[src/rtl/fir_tap_sequencer_pkg.sv]
// Shared types and sizing constants for the FIR tap sequencer.
package fir_ctrl_pkg;

  typedef enum logic [1:0] {
    IDLE  = 2'd0,
    RUN   = 2'd1,
    FLUSH = 2'd2
  } state_e;

  localparam int         NUM_TAPS   = 5;
  localparam logic [2:0] FLUSH_LEN  = 3'd4;
  localparam logic [1:0] OBUF_DEPTH = 2'd2;
  localparam logic [2:0] WARM_MAX   = 3'd4;

  // A result is "warm" while fewer than WARM_MAX real samples precede it.
  function automatic logic is_warm(input logic [2:0] cnt);
    return cnt < WARM_MAX;
  endfunction

endpackage

[src/rtl/fir_tap_sequencer_if.sv]
// Sample-in / result-out streams of the tap sequencer.
// slave = sequencer side, master = sample source plus result sink.
interface fir_tap_sequencer_if #(
  parameter int DATA_W = 8
) ();
  logic              s_valid;
  logic [DATA_W-1:0] s_data;
  logic              s_ready;
  logic              m_valid;
  logic [DATA_W-1:0] m_data;
  logic              m_warm;
  logic              m_ready;

  modport slave (
    input  s_valid, s_data, m_ready,
    output s_ready, m_valid, m_data, m_warm
  );

  modport master (
    output s_valid, s_data, m_ready,
    input  s_ready, m_valid, m_data, m_warm
  );
endinterface

[src/rtl/fir_tap_sequencer_out_buf.sv]
// fir_out_buf: 2-entry FIFO of {warm, data}; push and pop may coincide even when full.
module fir_out_buf
  import fir_ctrl_pkg::*;
#(
  parameter int DATA_W = 8
) (
  input  logic              clk,
  input  logic              rst,
  input  logic              clear,
  input  logic              push,
  input  logic [DATA_W-1:0] push_data,
  input  logic              push_warm,
  input  logic              pop_req,
  output logic              out_valid,
  output logic [DATA_W-1:0] out_data,
  output logic              out_warm,
  output logic [1:0]        count
);

  logic [DATA_W:0] mem_q [int'(OBUF_DEPTH)];
  logic [DATA_W:0] mem_d [int'(OBUF_DEPTH)];
  logic            rd_q, rd_d;
  logic            wr_q, wr_d;
  logic [1:0]      count_q, count_d;
  logic            do_push, do_pop;

  always_comb begin
    mem_d   = mem_q;
    rd_d    = rd_q;
    wr_d    = wr_q;
    count_d = count_q;
    do_pop  = pop_req && (count_q != 2'd0);
    do_push = push && ((count_q < OBUF_DEPTH) || do_pop);
    if (clear) begin
      rd_d    = 1'b0;
      wr_d    = 1'b0;
      count_d = 2'd0;
    end else begin
      if (do_push) begin
        mem_d[wr_q] = {push_warm, push_data};
        wr_d        = wr_q + 1'b1;
      end
      if (do_pop) begin
        rd_d = rd_q + 1'b1;
      end
      case ({do_push, do_pop})
        2'b10:   count_d = count_q + 2'd1;
        2'b01:   count_d = count_q - 2'd1;
        default: count_d = count_q;
      endcase
    end
  end

  always_ff @(posedge clk or posedge rst) begin
    if (rst) begin
      for (int i = 0; i < int'(OBUF_DEPTH); i++) begin
        mem_q[i] <= '0;
      end
      rd_q    <= 1'b0;
      wr_q    <= 1'b0;
      count_q <= 2'd0;
    end else begin
      mem_q   <= mem_d;
      rd_q    <= rd_d;
      wr_q    <= wr_d;
      count_q <= count_d;
    end
  end

  assign out_valid = (count_q != 2'd0);
  assign out_data  = mem_q[rd_q][DATA_W-1:0];
  assign out_warm  = mem_q[rd_q][DATA_W];
  assign count     = count_q;

endmodule

[src/rtl/fir_tap_sequencer.sv]
// fir_tap_sequencer: sample history, result capture and warm-up/clear/flush control for a 5-tap FIR.
// Macro FIR_TAIL_FLUSH_EN enables the FLUSH state (4 zero injections); otherwise flush acts as clear.
module fir_tap_sequencer
  import fir_ctrl_pkg::*;
#(
  parameter int DATA_W   = 8,
  parameter int FILT_LAT = 1
) (
  input  logic                clk,
  input  logic                rst,
  input  logic                enable,
  input  logic                clear,
  input  logic                flush,
  fir_tap_sequencer_if.slave  io,
  output logic [DATA_W-1:0]   tap0,
  output logic [DATA_W-1:0]   tap1,
  output logic [DATA_W-1:0]   tap2,
  output logic [DATA_W-1:0]   tap3,
  output logic [DATA_W-1:0]   tap4,
  input  logic [DATA_W-1:0]   filt_in,
  output logic                busy,
  output logic                flush_done
);

  // One stage covers the tap register itself, the rest match the filter latency.
  localparam int PIPE_LEN = FILT_LAT + 1;

  state_e              state_q, state_d;
  logic [DATA_W-1:0]   tap_q [NUM_TAPS];
  logic [DATA_W-1:0]   tap_d [NUM_TAPS];
  logic [2:0]          warm_cnt_q, warm_cnt_d;
  logic [PIPE_LEN-1:0] vld_q, vld_d;
  logic [PIPE_LEN-1:0] wflag_q, wflag_d;
`ifdef FIR_TAIL_FLUSH_EN
  logic [PIPE_LEN-1:0] last_q, last_d;
  logic [2:0]          inj_cnt_q, inj_cnt_d;
`else
  logic                flush_done_q, flush_done_d;
`endif

  logic       clear_all;
  logic [3:0] inflight_cnt;
  logic       credit_ok;
  logic       accept;
  logic       inject;
  logic       launch;
  logic       push;
  logic [1:0] buf_count;
  logic       buf_valid;
  logic [DATA_W-1:0] buf_data;
  logic       buf_warm;

`ifdef FIR_TAIL_FLUSH_EN
  assign clear_all = clear;
`else
  assign clear_all = clear | flush;
`endif

  always_comb begin
    inflight_cnt = 4'd0;
    for (int i = 0; i < PIPE_LEN; i++) begin
      inflight_cnt = inflight_cnt + {3'd0, vld_q[i]};
    end
  end

  assign credit_ok  = ({2'd0, buf_count} + inflight_cnt) < 4'd2;
  assign io.s_ready = (state_q == RUN) && credit_ok;
  assign accept     = io.s_valid && io.s_ready && !clear_all;
`ifdef FIR_TAIL_FLUSH_EN
  assign inject     = (state_q == FLUSH) && credit_ok && (inj_cnt_q < FLUSH_LEN) && !clear_all;
  assign flush_done = push && last_q[PIPE_LEN-1];
`else
  assign inject     = 1'b0;
  assign flush_done = flush_done_q;
`endif
  assign launch     = accept || inject;
  assign push       = vld_q[PIPE_LEN-1] && !clear_all;

  always_comb begin
    state_d    = state_q;
    tap_d      = tap_q;
    warm_cnt_d = warm_cnt_q;
    vld_d      = vld_q;
    wflag_d    = wflag_q;
`ifdef FIR_TAIL_FLUSH_EN
    last_d     = last_q;
    inj_cnt_d  = inj_cnt_q;
`else
    flush_done_d = flush;
`endif
    if (clear_all) begin
      for (int i = 0; i < NUM_TAPS; i++) begin
        tap_d[i] = '0;
      end
      warm_cnt_d = 3'd0;
      vld_d      = '0;
`ifdef FIR_TAIL_FLUSH_EN
      last_d     = '0;
      inj_cnt_d  = 3'd0;
      if (state_q == FLUSH) begin
        state_d = RUN;
      end
`endif
    end else begin
      vld_d   = {vld_q[PIPE_LEN-2:0], launch};
      wflag_d = {wflag_q[PIPE_LEN-2:0], is_warm(warm_cnt_q)};
      if (launch) begin
        for (int i = NUM_TAPS - 1; i > 0; i--) begin
          tap_d[i] = tap_q[i-1];
        end
        tap_d[0] = accept ? io.s_data : '0;
      end
      // Zero injections leave the warm count alone so flush tails inherit the current flag.
      if (accept && is_warm(warm_cnt_q)) begin
        warm_cnt_d = warm_cnt_q + 3'd1;
      end
`ifdef FIR_TAIL_FLUSH_EN
      last_d = {last_q[PIPE_LEN-2:0], inject && (inj_cnt_q == FLUSH_LEN - 3'd1)};
      if (inject) begin
        inj_cnt_d = inj_cnt_q + 3'd1;
      end
`endif
      case (state_q)
        IDLE: begin
          if (enable) state_d = RUN;
        end
        RUN: begin
          if (!enable) state_d = IDLE;
`ifdef FIR_TAIL_FLUSH_EN
          if (flush) begin
            state_d   = FLUSH;
            inj_cnt_d = 3'd0;
          end
        end
        FLUSH: begin
          if (flush_done) state_d = RUN;
`endif
        end
        default: state_d = IDLE;
      endcase
    end
  end

  always_ff @(posedge clk or posedge rst) begin
    if (rst) begin
      state_q    <= IDLE;
      for (int i = 0; i < NUM_TAPS; i++) begin
        tap_q[i] <= '0;
      end
      warm_cnt_q <= 3'd0;
      vld_q      <= '0;
      wflag_q    <= '0;
`ifdef FIR_TAIL_FLUSH_EN
      last_q     <= '0;
      inj_cnt_q  <= 3'd0;
`else
      flush_done_q <= 1'b0;
`endif
    end else begin
      state_q    <= state_d;
      tap_q      <= tap_d;
      warm_cnt_q <= warm_cnt_d;
      vld_q      <= vld_d;
      wflag_q    <= wflag_d;
`ifdef FIR_TAIL_FLUSH_EN
      last_q     <= last_d;
      inj_cnt_q  <= inj_cnt_d;
`else
      flush_done_q <= flush_done_d;
`endif
    end
  end

  fir_out_buf #(.DATA_W(DATA_W)) u_out_buf (
    .clk       (clk),
    .rst       (rst),
    .clear     (clear_all),
    .push      (push),
    .push_data (filt_in),
    .push_warm (wflag_q[PIPE_LEN-1]),
    .pop_req   (io.m_ready),
    .out_valid (buf_valid),
    .out_data  (buf_data),
    .out_warm  (buf_warm),
    .count     (buf_count)
  );

  assign io.m_valid = buf_valid;
  assign io.m_data  = buf_data;
  assign io.m_warm  = buf_warm;

  assign tap0 = tap_q[0];
  assign tap1 = tap_q[1];
  assign tap2 = tap_q[2];
  assign tap3 = tap_q[3];
  assign tap4 = tap_q[4];

  assign busy = (state_q != IDLE) || (vld_q != '0) || (buf_count != 2'd0);

endmodule

[src/flat_wrapper.sv]
// flat-port wrapper written by rule: the top's interface ports become plain ports
module fir_tap_sequencer_flat import fir_ctrl_pkg::*;
#(
  parameter int DATA_W   = 8,
  parameter int FILT_LAT = 1
)
  (clk, rst, enable, clear, flush, tap0, tap1, tap2, tap3, tap4, filt_in, busy, flush_done, io_s_valid, io_s_data, io_m_ready, io_s_ready, io_m_valid, io_m_data, io_m_warm);
  fir_tap_sequencer_if #(.DATA_W(DATA_W)) io_i ();
  input  logic clk;
  input  logic rst;
  input  logic enable;
  input  logic clear;
  input  logic flush;
  output logic [DATA_W-1:0] tap0;
  output logic [DATA_W-1:0] tap1;
  output logic [DATA_W-1:0] tap2;
  output logic [DATA_W-1:0] tap3;
  output logic [DATA_W-1:0] tap4;
  input  logic [DATA_W-1:0] filt_in;
  output logic busy;
  output logic flush_done;
  input wire logic [$bits(io_i.s_valid)-1:0] io_s_valid;
  input wire logic [$bits(io_i.s_data)-1:0] io_s_data;
  input wire logic [$bits(io_i.m_ready)-1:0] io_m_ready;
  output wire logic [$bits(io_i.s_ready)-1:0] io_s_ready;
  output wire logic [$bits(io_i.m_valid)-1:0] io_m_valid;
  output wire logic [$bits(io_i.m_data)-1:0] io_m_data;
  output wire logic [$bits(io_i.m_warm)-1:0] io_m_warm;
  assign io_i.s_valid = io_s_valid;
  assign io_i.s_data = io_s_data;
  assign io_i.m_ready = io_m_ready;
  assign io_s_ready = io_i.s_ready;
  assign io_m_valid = io_i.m_valid;
  assign io_m_data = io_i.m_data;
  assign io_m_warm = io_i.m_warm;
  fir_tap_sequencer #(.DATA_W(DATA_W), .FILT_LAT(FILT_LAT)) u_core (.clk(clk), .rst(rst), .enable(enable), .clear(clear), .flush(flush), .io(io_i), .tap0(tap0), .tap1(tap1), .tap2(tap2), .tap3(tap3), .tap4(tap4), .filt_in(filt_in), .busy(busy), .flush_done(flush_done));
endmodule
[config.mk]
export PLATFORM = asap7
export DESIGN_NAME = fir_tap_sequencer_flat
export DESIGN_NICKNAME = d
export VERILOG_FILES = /design/src/rtl/fir_tap_sequencer_pkg.sv /design/src/rtl/fir_tap_sequencer_if.sv /design/src/rtl/fir_tap_sequencer_out_buf.sv /design/src/rtl/fir_tap_sequencer.sv /design/src/flat_wrapper.sv
export SDC_FILE = /design/constraint.sdc
export NUM_CORES = 1
export LEC_CHECK = 0
export ABC_AREA = 1
export BUFFER_PORTS_ARGS = -buffer_cell BUFx2_ASAP7_75t_R
export CORE_MARGIN = 2
export CORE_UTILIZATION = 48
export CORNER = WC
export DETAILED_ROUTE_END_ITERATION = 10
export PLACE_DENSITY = 0.75
export SLEW_MARGIN = 20
export SYNTH_ARGS = -nofsm -noshare
export SYNTH_HDL_FRONTEND = slang
export SYNTH_HIERARCHICAL = 1
export SYNTH_MINIMUM_KEEP_SIZE = 0
export SYNTH_SLANG_ARGS = --single-unit
[constraint.sdc]
# times in ps, capacitances in fF
create_clock -name clk -period 480 [get_ports clk]
set_clock_uncertainty 20 [all_clocks]
set_input_delay 0 -clock clk [delete_from_list [all_inputs] [get_ports clk]]
set_output_delay 0 -clock clk [all_outputs]
set_load 1 [all_outputs]
==> results.yml, run 1 <==
timing:
  slew-limit-headroom_pct: 57.7
  worst_hold_slack_ps: 9.09
  finalHoldViolCount: 0
  fmax_mhz: 2170
  fin_crit_sh_pct: 96.0
  rsz0062_at_grt: "false"
  period_needed_ps: 461
  tns_ps: 0
  finalSetupViolCount: 0
  tightest_slew_ps: 135
  drv_slew: 0
detailed_routing:
  viasPerCell: 5.56
  wl_per_cell_um: 1.55
  wl_m2_um: 375
  m4_wirelength_um: 92
  wirelength_um: 1070
  first_iter_violations: 59
  num_vias: 3829
  drtPass1Iterations: 4
  ant_nets: 0
  wl_m3_um: 557
  drc: 0
logic_synthesis:
  synth_cells: 328
  yosysSeqAreaShare_pct: 53.8
  synth_comb_area_leader: "compound AO/OA/AOI/OAI gates"
  synth-compound-area-share_pct: 21.5
  synthSimpleGateAreaFrac_pct: 11.9
  syn_avg_cell_area_um2: 0.153
  synth_adder_area_share_pct: 0
  synth-seq-cells: 71
  yosys_warnings: 34
  yosysTopAreaCell: "DFFASRHQNx1"
  synth.cell_area_um2: 50.0
  yosysTopAreaCellShare_pct: 53.8
  synthTopCellsByArea: "DFFASRHQNx1, OAI22x1, INVx1"
  synthDistinctLibCells: 23
  synth-xor-area-share_pct: 0.641
worst_setup_path:
  critical_path_class: "in -> reg"
  crit_path_frequent_cell: "BUFx2"
  r2r-start: "u_core/vld_q[1]"
  r2r-end: "u_core/warm_cnt_q[0]"
  crit_path_max_fanout: 19
  crit_path_top_delay_cell: "BUFx3"
  cp-start-kind: "input port"
  cp.arrival_ps: 535
  crit_family: "buffers and inverters"
  r2r_cells: 11
  worst-path-buf-inv: 10
  path_cells: "BUFx2 -> BUFx2 -> BUFx2 -> BUFx2 -> BUFx2 -> BUFx2 -> NOR2x1 -> BUFx2 -> INVx2 -> NOR2x1 -> OAI21x1 -> OR3x1 -> BUFx3 -> NAND2x1 -> OAI21x1 -> BUFx2"
  cp.required_ps: 554
  cp_slowest_stage_delay_ps: 61
  rrSetupSlack_ps: 21
  endpoint_kind: "register"
  critPathLaunch: "flush"
cts:
  numCtsBuffers: 9
  cts_buffer_depth: 2
  cts_tree: "done"
  clk_latency_ps: 99
  clkTransAtPathRegs_ps: 55
  cts_root_buf: "BUFx2"
  cts_num_sinks: 71
  htreeDepth: 3
finish:
  final_nets: 633
  area_growth_pct: 41.6
  drive_above_1_share_pct: 42.0
  layout_commonest_cell: "BUFx2"
  fill_cells: 527
  final_cell_mix: "BUFx2, INVx1, DFFASRHQNx1, TIEHIx1, OAI22x1"
  n_antenna_cell: 0
place:
  place_hpwl_um: 676
  numPortBuffers: 75
  gp_congestion: 0.529
run_status:
  status: "finished clean"
run:
  maxCapViolCount: 0
global_routing:
  grt_pass1_vias: 3635
  grt_max_degree: 36
  grt_usage_pct: 6.59
  grt_overflow: 0
  grt_pass1_wl_um: 1720
floorplanning:
  core-area_um2: 101
  dieArea_um2: 202
  die_h_um: 14.2
  initial_core_util_pct: 49.3
  die_width_um: 14.2
  pin_count: 76
  rows: 37
pwr:
  ir_drop_v: 0.00154
  power_w: 0.000232
  power_density_mw_per_mm2: 3270
  p_leak_nw: 791
worst_hold_path:
  worstHoldEndpoint: "u_core/state_q[0]"
  hp-class: "in -> reg"
  min_from: "enable"
  min_path_cells: 6
-- registers in the layout, summed over array words and instances, names as in the netlist --
| register | flops |
|---|---|
| u_core/state_q | 1 |
| u_core/vld_q | 2 |
| u_core/u_out_buf/mem_q | 18 |
| u_core/tap2 | 8 |
| u_core/u_out_buf/wr_q | 1 |
| u_core/u_out_buf/rd_q | 1 |
| u_core/tap0 | 8 |
| u_core/tap4 | 8 |
| u_core/flush_done | 1 |
| u_core/tap1 | 8 |
| u_core/warm_cnt_q | 3 |
| u_core/u_out_buf/count | 2 |
| u_core/tap3 | 8 |
| u_core/wflag_q | 2 |
-- cell type report --
class	count	area (um2)	share of cell area (%)
timing repair buffer	217	16.2	22.9
multi-input combinational	151	17.0	24.0
clock inverter	4	0.335	0.473
sequential	71	26.9	38.0
clock buffer	12	1.11	1.56
tap	74	2.16	3.05
inverter	89	3.99	5.64
tie	71	3.11	4.38
-- cells in the mapped netlist --
cell type    count
INVx1           85
DFFASRHQNx1     71
OAI22x1         40
NAND2x1         29
NOR2x1          21
OAI21x1         18
AO21x1          11
OA21x2          10
AOI21x1          7
BUFx6f           5
BUFx4f           4
NAND2x2          4
AND2x2           3
INVx2            3
NAND3x1          3
BUFx12f          2
BUFx2            2
BUFx3            2
OR3x1            2
TIEHIx1          2
XOR2x2           2
AND3x1           1
INVx3            1
-- worst min-delay path: stages --
cell,delay [ps]
BUFx2,23
BUFx2,26
BUFx2,26
BUFx2,26
AO21x1,30
BUFx2,27
-- kinds of logic after synthesis --
| family | after synthesis |
|---|---|
| flip-flops | 71 |
| buffers and inverters | 104 |
| AND/OR/NAND/NOR | 63 |
| AO/OA/AOI/OAI | 86 |
| other | 2 |
| XOR/XNOR | 2 |
-- worst max path at each step --
stage / to / slack (ps) / depth (start not counted)
floorplan: u_core/tap1[0] / 21 / 9
global placement: u_core/tap0[1] / 61 / 8
detailed placement: u_core/tap0[1] / 52 / 8
CTS: u_core/tap0[1] / 16 / 9
global route: u_core/warm_cnt_q[0] / 6 / 11
finish: u_core/u_out_buf/mem_q[14] / 19 / 16
-- repair_timing --
| action | 4_1_cts | 5_1_grt |
|---|---|---|
| setup buffers | 0 | 1 |
| hold buffers | 112 | 16 |
| hold endpoints to repair | 124 | 21 |
| resized for setup | 0 | 2 |
| endpoints found under the setup margin | 0 | 8 |
-- metal layers --
metal / GRT usage [%] / part of all wire, % / vias to the layer above
M1: - / - / 1506
M2: 13.4 / 35 / 2062
M3: 13.8 / 52 / 209
M4: 2.82 / 8.6 / 52
M5: 2.05 / 4.2 / 0
M6: 0 / 0 / 0
M7: 0 / 0 / -
-- report_power, final --
group / total (W) / internal [W] / leakage, nW / switching [W]
sequential: 0.0000895 / 0.0000873 / 143 / 0.00000209
clock: 0.0000816 / 0.0000320 / 22.3 / 0.0000496
combinational: 0.0000607 / 0.0000279 / 625 / 0.0000322
-- through the flow --
step                utilization (%)  std cells  cell area (um2)  setup WS [ps]
floorplan                         -        397             53.0           20.8
global placement               58.8        542             59.6           61.4
detailed placement             58.8        542             59.6           52.2
CTS                            68.3        670             69.2           16.2
global route                   69.9        689             70.9           5.66
finish                         69.9        689             70.9           19.3
(Power assumes the default switching activity.)
==> inputs of run 2 (changes only) <==
--- a/config.mk
+++ b/config.mk
@@ -11,7 +11,7 @@
 export CORE_UTILIZATION = 48
 export CORNER = WC
 export DETAILED_ROUTE_END_ITERATION = 10
-export PLACE_DENSITY = 0.75
+export PLACE_DENSITY = 0.77
 export SLEW_MARGIN = 20
 export SYNTH_ARGS = -nofsm -noshare
 export SYNTH_HDL_FRONTEND = slang
==> results.yml, run 2 (synthesis results as in run 1) <==
cts:
  htreeDepth: 3
  cts_setup_buffers: 0
  cts_num_sinks: 71
  numCtsBuffers: 9
  clk_latency_ps: 97
  cts_buffer_depth: 2
  clkTransAtPathRegs_ps: 52
  cts_tree: "done"
  cts_root_buf: "BUFx2"
floorplanning:
  pin_count: 76
  initial_core_util_pct: 49.3
  core-area_um2: 101
  dieArea_um2: 202
  die_h_um: 14.2
  die_width_um: 14.2
  rows: 37
pwr:
  p_leak_nw: 778
  power_density_mw_per_mm2: 3400
  sw_frac_of_total_pct: 33.6
  p_sw_w: 0.0000801
  p_comb_share_pct: 24.9
  ir_drop_v: 0.00165
  p_int_w: 0.000158
  pwr-share-seq_pct: 37.6
  power_w: 0.000238
  p_clk_share_pct: 37.5
place:
  numPortBuffers: 75
  dpl_cell_area_um2: 59.8
  pre_cts_slack_ps: 49.7
  place_hpwl_um: 710
  gp_congestion: 0.556
detailed_routing:
  first_iter_violations: 98
  num_vias: 3781
  wirelength_um: 1060
  drc: 0
  drtPass1Iterations: 3
  wl_per_cell_um: 1.57
  ant_nets: 0
  viasPerCell: 5.58
finish:
  largest_reg_flops: 18
  final_area_um2: 70.1
  layout_commonest_cell: "BUFx2"
  area_growth_pct: 40.2
  final_nets: 621
  largest-register: "u_core/u_out_buf/mem_q"
  n_antenna_cell: 0
  final_cell_mix: "BUFx2, INVx1, DFFASRHQNx1, TIEHIx1, OAI22x1"
  drive_above_1_share_pct: 41.0
worst_setup_path:
  critical_path_class: "in -> reg"
  crit_path_max_fanout: 19
  path_cells: "BUFx2 -> BUFx2 -> BUFx2 -> BUFx2 -> BUFx2 -> BUFx2 -> NOR2x1 -> BUFx2 -> INVx2 -> NOR2x1 -> OAI21x1 -> OR3x1 -> BUFx3 -> NAND2x1 -> OAI21x1 -> BUFx2"
  crit_path_top_delay_cell: "BUFx3"
  cp.arrival_ps: 538
  cp-start-kind: "input port"
  cp.required_ps: 548
  crit_path_frequent_cell: "BUFx2"
  endpoint_kind: "register"
  cp_slowest_stage_delay_ps: 61
timing:
  fin_ws_ps: 9.68
  tightest_slew_ps: 192
  slew-limit-headroom_pct: 39.9
  fmax_mhz: 2130
  fin_crit_sh_pct: 98.0
  drv_slew: 0
  rsz0062_at_grt: "false"
  period_needed_ps: 470
  finalSetupViolCount: 0
  finalHoldViolCount: 0
  tns_ps: 0
run_status:
  status: "finished clean"
global_routing:
  grt_pass1_wl_um: 1710
  grt_overflow: 0
  grt_pass1_vias: 3704
  grt_max_degree: 29
  grt_usage_pct: 6.48
worst_hold_path:
  hp-class: "in -> reg"
run:
  maxCapViolCount: 0
-- run 2: cell count changes in the layout (fill, tap and decap cells not counted), sizes merged --
cell / delta
INV: -3
BUF: -9
-- run 2: power groups by stage --
stage	combinational [W]	clock [W]	sequential, W
floorplan	0.0000371	0	0.0000922
global placement	0.0000465	0	0.0000925
detailed placement	0.0000472	0	0.0000926
CTS	0.0000585	0.0000901	0.0000897
global route	0.0000630	0.0000951	0.0000899
finish	0.0000594	0.0000894	0.0000897
-- run 2: final timing paths --
check                      cells past startpoint                         end             from  slack (ps)
min in group asynchronous                      6  u_core/u_out_buf/mem_q[14]              rst          15
max reg2reg                                    8              u_core/tap0[6]  u_core/vld_q[1]          17
min                                            7           u_core/wflag_q[0]            clear          11
max in group asynchronous                      7  u_core/u_out_buf/mem_q[17]              rst         314
min reg2reg                                    1              u_core/tap4[2]   u_core/tap4[2]          64
max                                           16  u_core/u_out_buf/mem_q[12]            flush          10
-- run 2: metrics by stage --
step | cells | utilization, % | hold WS [ps]
finish | 677 | 69.1 | 11.0
global route | 677 | 69.1 | 2.63
global placement | 542 | 58.9 | -10.7
detailed placement | 542 | 58.9 | -10.5
floorplan | 397 | - | -38.9
CTS | 670 | 68.6 | -3.68
-- run 2: routing by layer --
layer	vias up	part of all wire [%]	wire length, um	global-route usage (%)
M5	0	5.3	56	2.52
M7	-	0	0	0
M2	2019	35	370	12.9
M4	54	8.4	89	2.32
M1	1482	-	-	-
M3	226	51	544	13.8
M6	0	0	0	0
-- run 2: what timing repair did --
| item | CTS | global route |
|---|---|---|
| gates resized for setup | 0 | 1 |
| hold buffers | 112 | 7 |
| endpoints found under the setup margin | 0 | 7 |
| hold endpoints to repair | 103 | 24 |
-- run 2: critical path, delay by kind of cell --
kind / cells / cell delay, ps
buffers and inverters: 10 / 320
and+or+nand+nor: 4 / 144
AOI/OAI and AO/OA: 2 / 65
-- run 2: final cells by class --
class	instances	area [um2]
Tap cell	74	2.16
Inverter	89	4.01
Timing Repair Buffer	205	15.3
Multi-Input combinational cell	151	17.0
Clock buffer	15	1.56
Tie cell	71	3.11
Sequential cell	71	26.9
Fill cell	517	31.3
Clock inverter	1	0.0875
==> inputs of run 3 (changes only) <==
--- a/config.mk
+++ b/config.mk
@@ -6,12 +6,13 @@
 export NUM_CORES = 1
 export LEC_CHECK = 0
 export ABC_AREA = 1
+export ABC_CLOCK_PERIOD_IN_PS = 480
 export BUFFER_PORTS_ARGS = -buffer_cell BUFx2_ASAP7_75t_R
 export CORE_MARGIN = 2
 export CORE_UTILIZATION = 48
 export CORNER = WC
 export DETAILED_ROUTE_END_ITERATION = 10
-export PLACE_DENSITY = 0.77
+export PLACE_DENSITY_LB_ADDON = 0.3
 export SLEW_MARGIN = 20
 export SYNTH_ARGS = -nofsm -noshare
 export SYNTH_HDL_FRONTEND = slang
==> results.yml, run 3 (synthesis results as in run 1) <==
run:
  maxCapViolCount: 0
detailed_routing:
  drc: 0
  ant_nets: 0
  wl_per_cell_um: 1.48
  drtPass1Iterations: 4
  wirelength_um: 994
  first_iter_violations: 97
  num_vias: 3708
  viasPerCell: 5.52
finish:
  drive_above_1_share_pct: 40.1
  n_antenna_cell: 0
  final_cell_mix: "BUFx2, INVx1, DFFASRHQNx1, TIEHIx1, OAI22x1"
  fin_cells: 672
  area_growth_pct: 38.6
  layout_commonest_cell: "BUFx2"
  largest-register: "u_core/u_out_buf/mem_q"
  final_nets: 618
  final_area_um2: 69.3
  largest_reg_flops: 18
  fill_cells: 534
timing:
  slew-limit-headroom_pct: 29.9
  drv_slew: 0
  fin_crit_sh_pct: 98.3
  finalHoldViolCount: 0
  rsz0062_at_grt: "false"
  period_needed_ps: 472
  tightest_slew_ps: 224
  fmax_mhz: 2120
  finalSetupViolCount: 0
  tns_ps: 0
  fin_ws_ps: 7.98
worst_setup_path:
  crit_path_max_fanout: 18
  cp-start-kind: "input port"
  crit_path_top_delay_cell: "OR3x1"
  crit_path_frequent_cell: "BUFx2"
  endpoint_kind: "register"
  cp.arrival_ps: 536
  critical_path_class: "in -> reg"
  path_cells: "BUFx2 -> BUFx2 -> BUFx2 -> BUFx2 -> BUFx2 -> BUFx2 -> NOR2x1 -> BUFx2 -> INVx2 -> NOR2x1 -> OAI21x1 -> OR3x1 -> BUFx4f -> NAND2x1 -> OAI21x1 -> BUFx2"
  cp.required_ps: 544
  cp_slowest_stage_delay_ps: 67
cts:
  cts_num_sinks: 71
  cts_buffer_depth: 2
  htreeDepth: 3
  numCtsBuffers: 9
  clk_latency_ps: 93
  cts_setup_buffers: 0
  clkTransAtPathRegs_ps: 51
  cts_root_buf: "BUFx2"
  cts_tree: "done"
global_routing:
  grt_pass1_vias: 3565
  grt_usage_pct: 6.32
  grt_max_degree: 42
  grt_pass1_wl_um: 1670
  m2_usage_pct: 13.3
  top_usage_layer: "M2"
  use_m3_pct: 12.5
  grt_use_m4_pct: 3.00
  grt_overflow: 0
place:
  place_inst: 542
  gp_congestion: 0.535
  dpl_cell_area_um2: 59.7
  pre_cts_slack_ps: 52.8
  numPortBuffers: 75
  place_hpwl_um: 681
floorplanning:
  die_width_um: 14.2
  core-area_um2: 101
  die_h_um: 14.2
  initial_core_util_pct: 49.3
  pin_count: 76
  rows: 37
  dieArea_um2: 202
run_status:
  status: "finished clean"
pwr:
  p_leak_nw: 761
  power_density_mw_per_mm2: 3130
  ir_drop_v: 0.00146
worst_hold_path:
  hp-class: "in -> async"
[run 3: cell types whose count changed in the layout (fill, tap and decap cells not counted), sizes merged]
cell	previous run	this run
BUF	220	215
[run 3: cell type report]
class | count | area (um2) | area share (%)
Tie cell | 71 | 3.11 | 4.48
Multi-Input combinational cell | 151 | 17.0 | 24.5
Inverter | 89 | 3.98 | 5.74
Clock inverter | 1 | 0.0729 | 0.105
Tap cell | 74 | 2.16 | 3.11
Clock buffer | 13 | 1.05 | 1.51
Sequential cell | 71 | 26.9 | 38.8
Timing Repair Buffer | 202 | 15.0 | 21.7
[run 3: worst max-delay path: cells and delay by family]
| family | cells | cell delay, ps |
|---|---|---|
| and+or+nand+nor | 4 | 152 |
| buffers and inverters | 10 | 314 |
| AOI/OAI and AO/OA | 2 | 61 |
[run 3: power by group]
part,switching (W),internal [W],total (W)
registers,0.00000223,0.0000874,0.0000898
logic,0.0000312,0.0000267,0.0000585
clock network,0.0000430,0.0000256,0.0000686
total,0.0000764,0.000140,0.000217
[run 3: path summary, 6_finish.rpt]
check	from	end	slack (ps)	cells after the start
worst max-delay path	flush	u_core/u_out_buf/mem_q[11]	8	16
worst min register to register	u_core/tap4[7]	u_core/tap4[7]	63	1
worst max register to register	u_core/u_out_buf/count[1]	u_core/tap0[6]	15	9
max in group asynchronous	rst	u_core/u_out_buf/mem_q[3]	279	6
worst min-delay path	rst	u_core/tap2[2]	9	6
min in group clk	enable	u_core/state_q[0]	15	6
[run 3: metal layers]
| metal | routed length (um) | up-vias |
|---|---|---|
| M7 | 0 | - |
| M6 | 0 | 0 |
| M5 | 45 | 0 |
| M4 | 93 | 52 |
| M3 | 494 | 171 |
| M2 | 360 | 2011 |
| M1 | - | 1474 |
[run 3: timing repair]
item | in CTS | in global routing
resized for setup | 0 | 1
hold buffers | 112 | 4
endpoints found under the hold margin | 101 | 4
endpoints found under the setup margin | 0 | 8
[run 3: through the flow]
| stage | hold slack [ps] | utilization (%) | power [W] |
|---|---|---|---|
| 2_1_floorplan | -38.9 | - | 0.000129 |
| 3_3_place_gp | -10.6 | 58.9 | 0.000139 |
| 3_5_place_dp | -10.2 | 58.9 | 0.000139 |
| 4_1_cts | -1.79 | 68.0 | 0.000218 |
| 5_1_grt | 2.97 | 68.3 | 0.000227 |
| 6_report | 8.83 | 68.3 | 0.000217 |
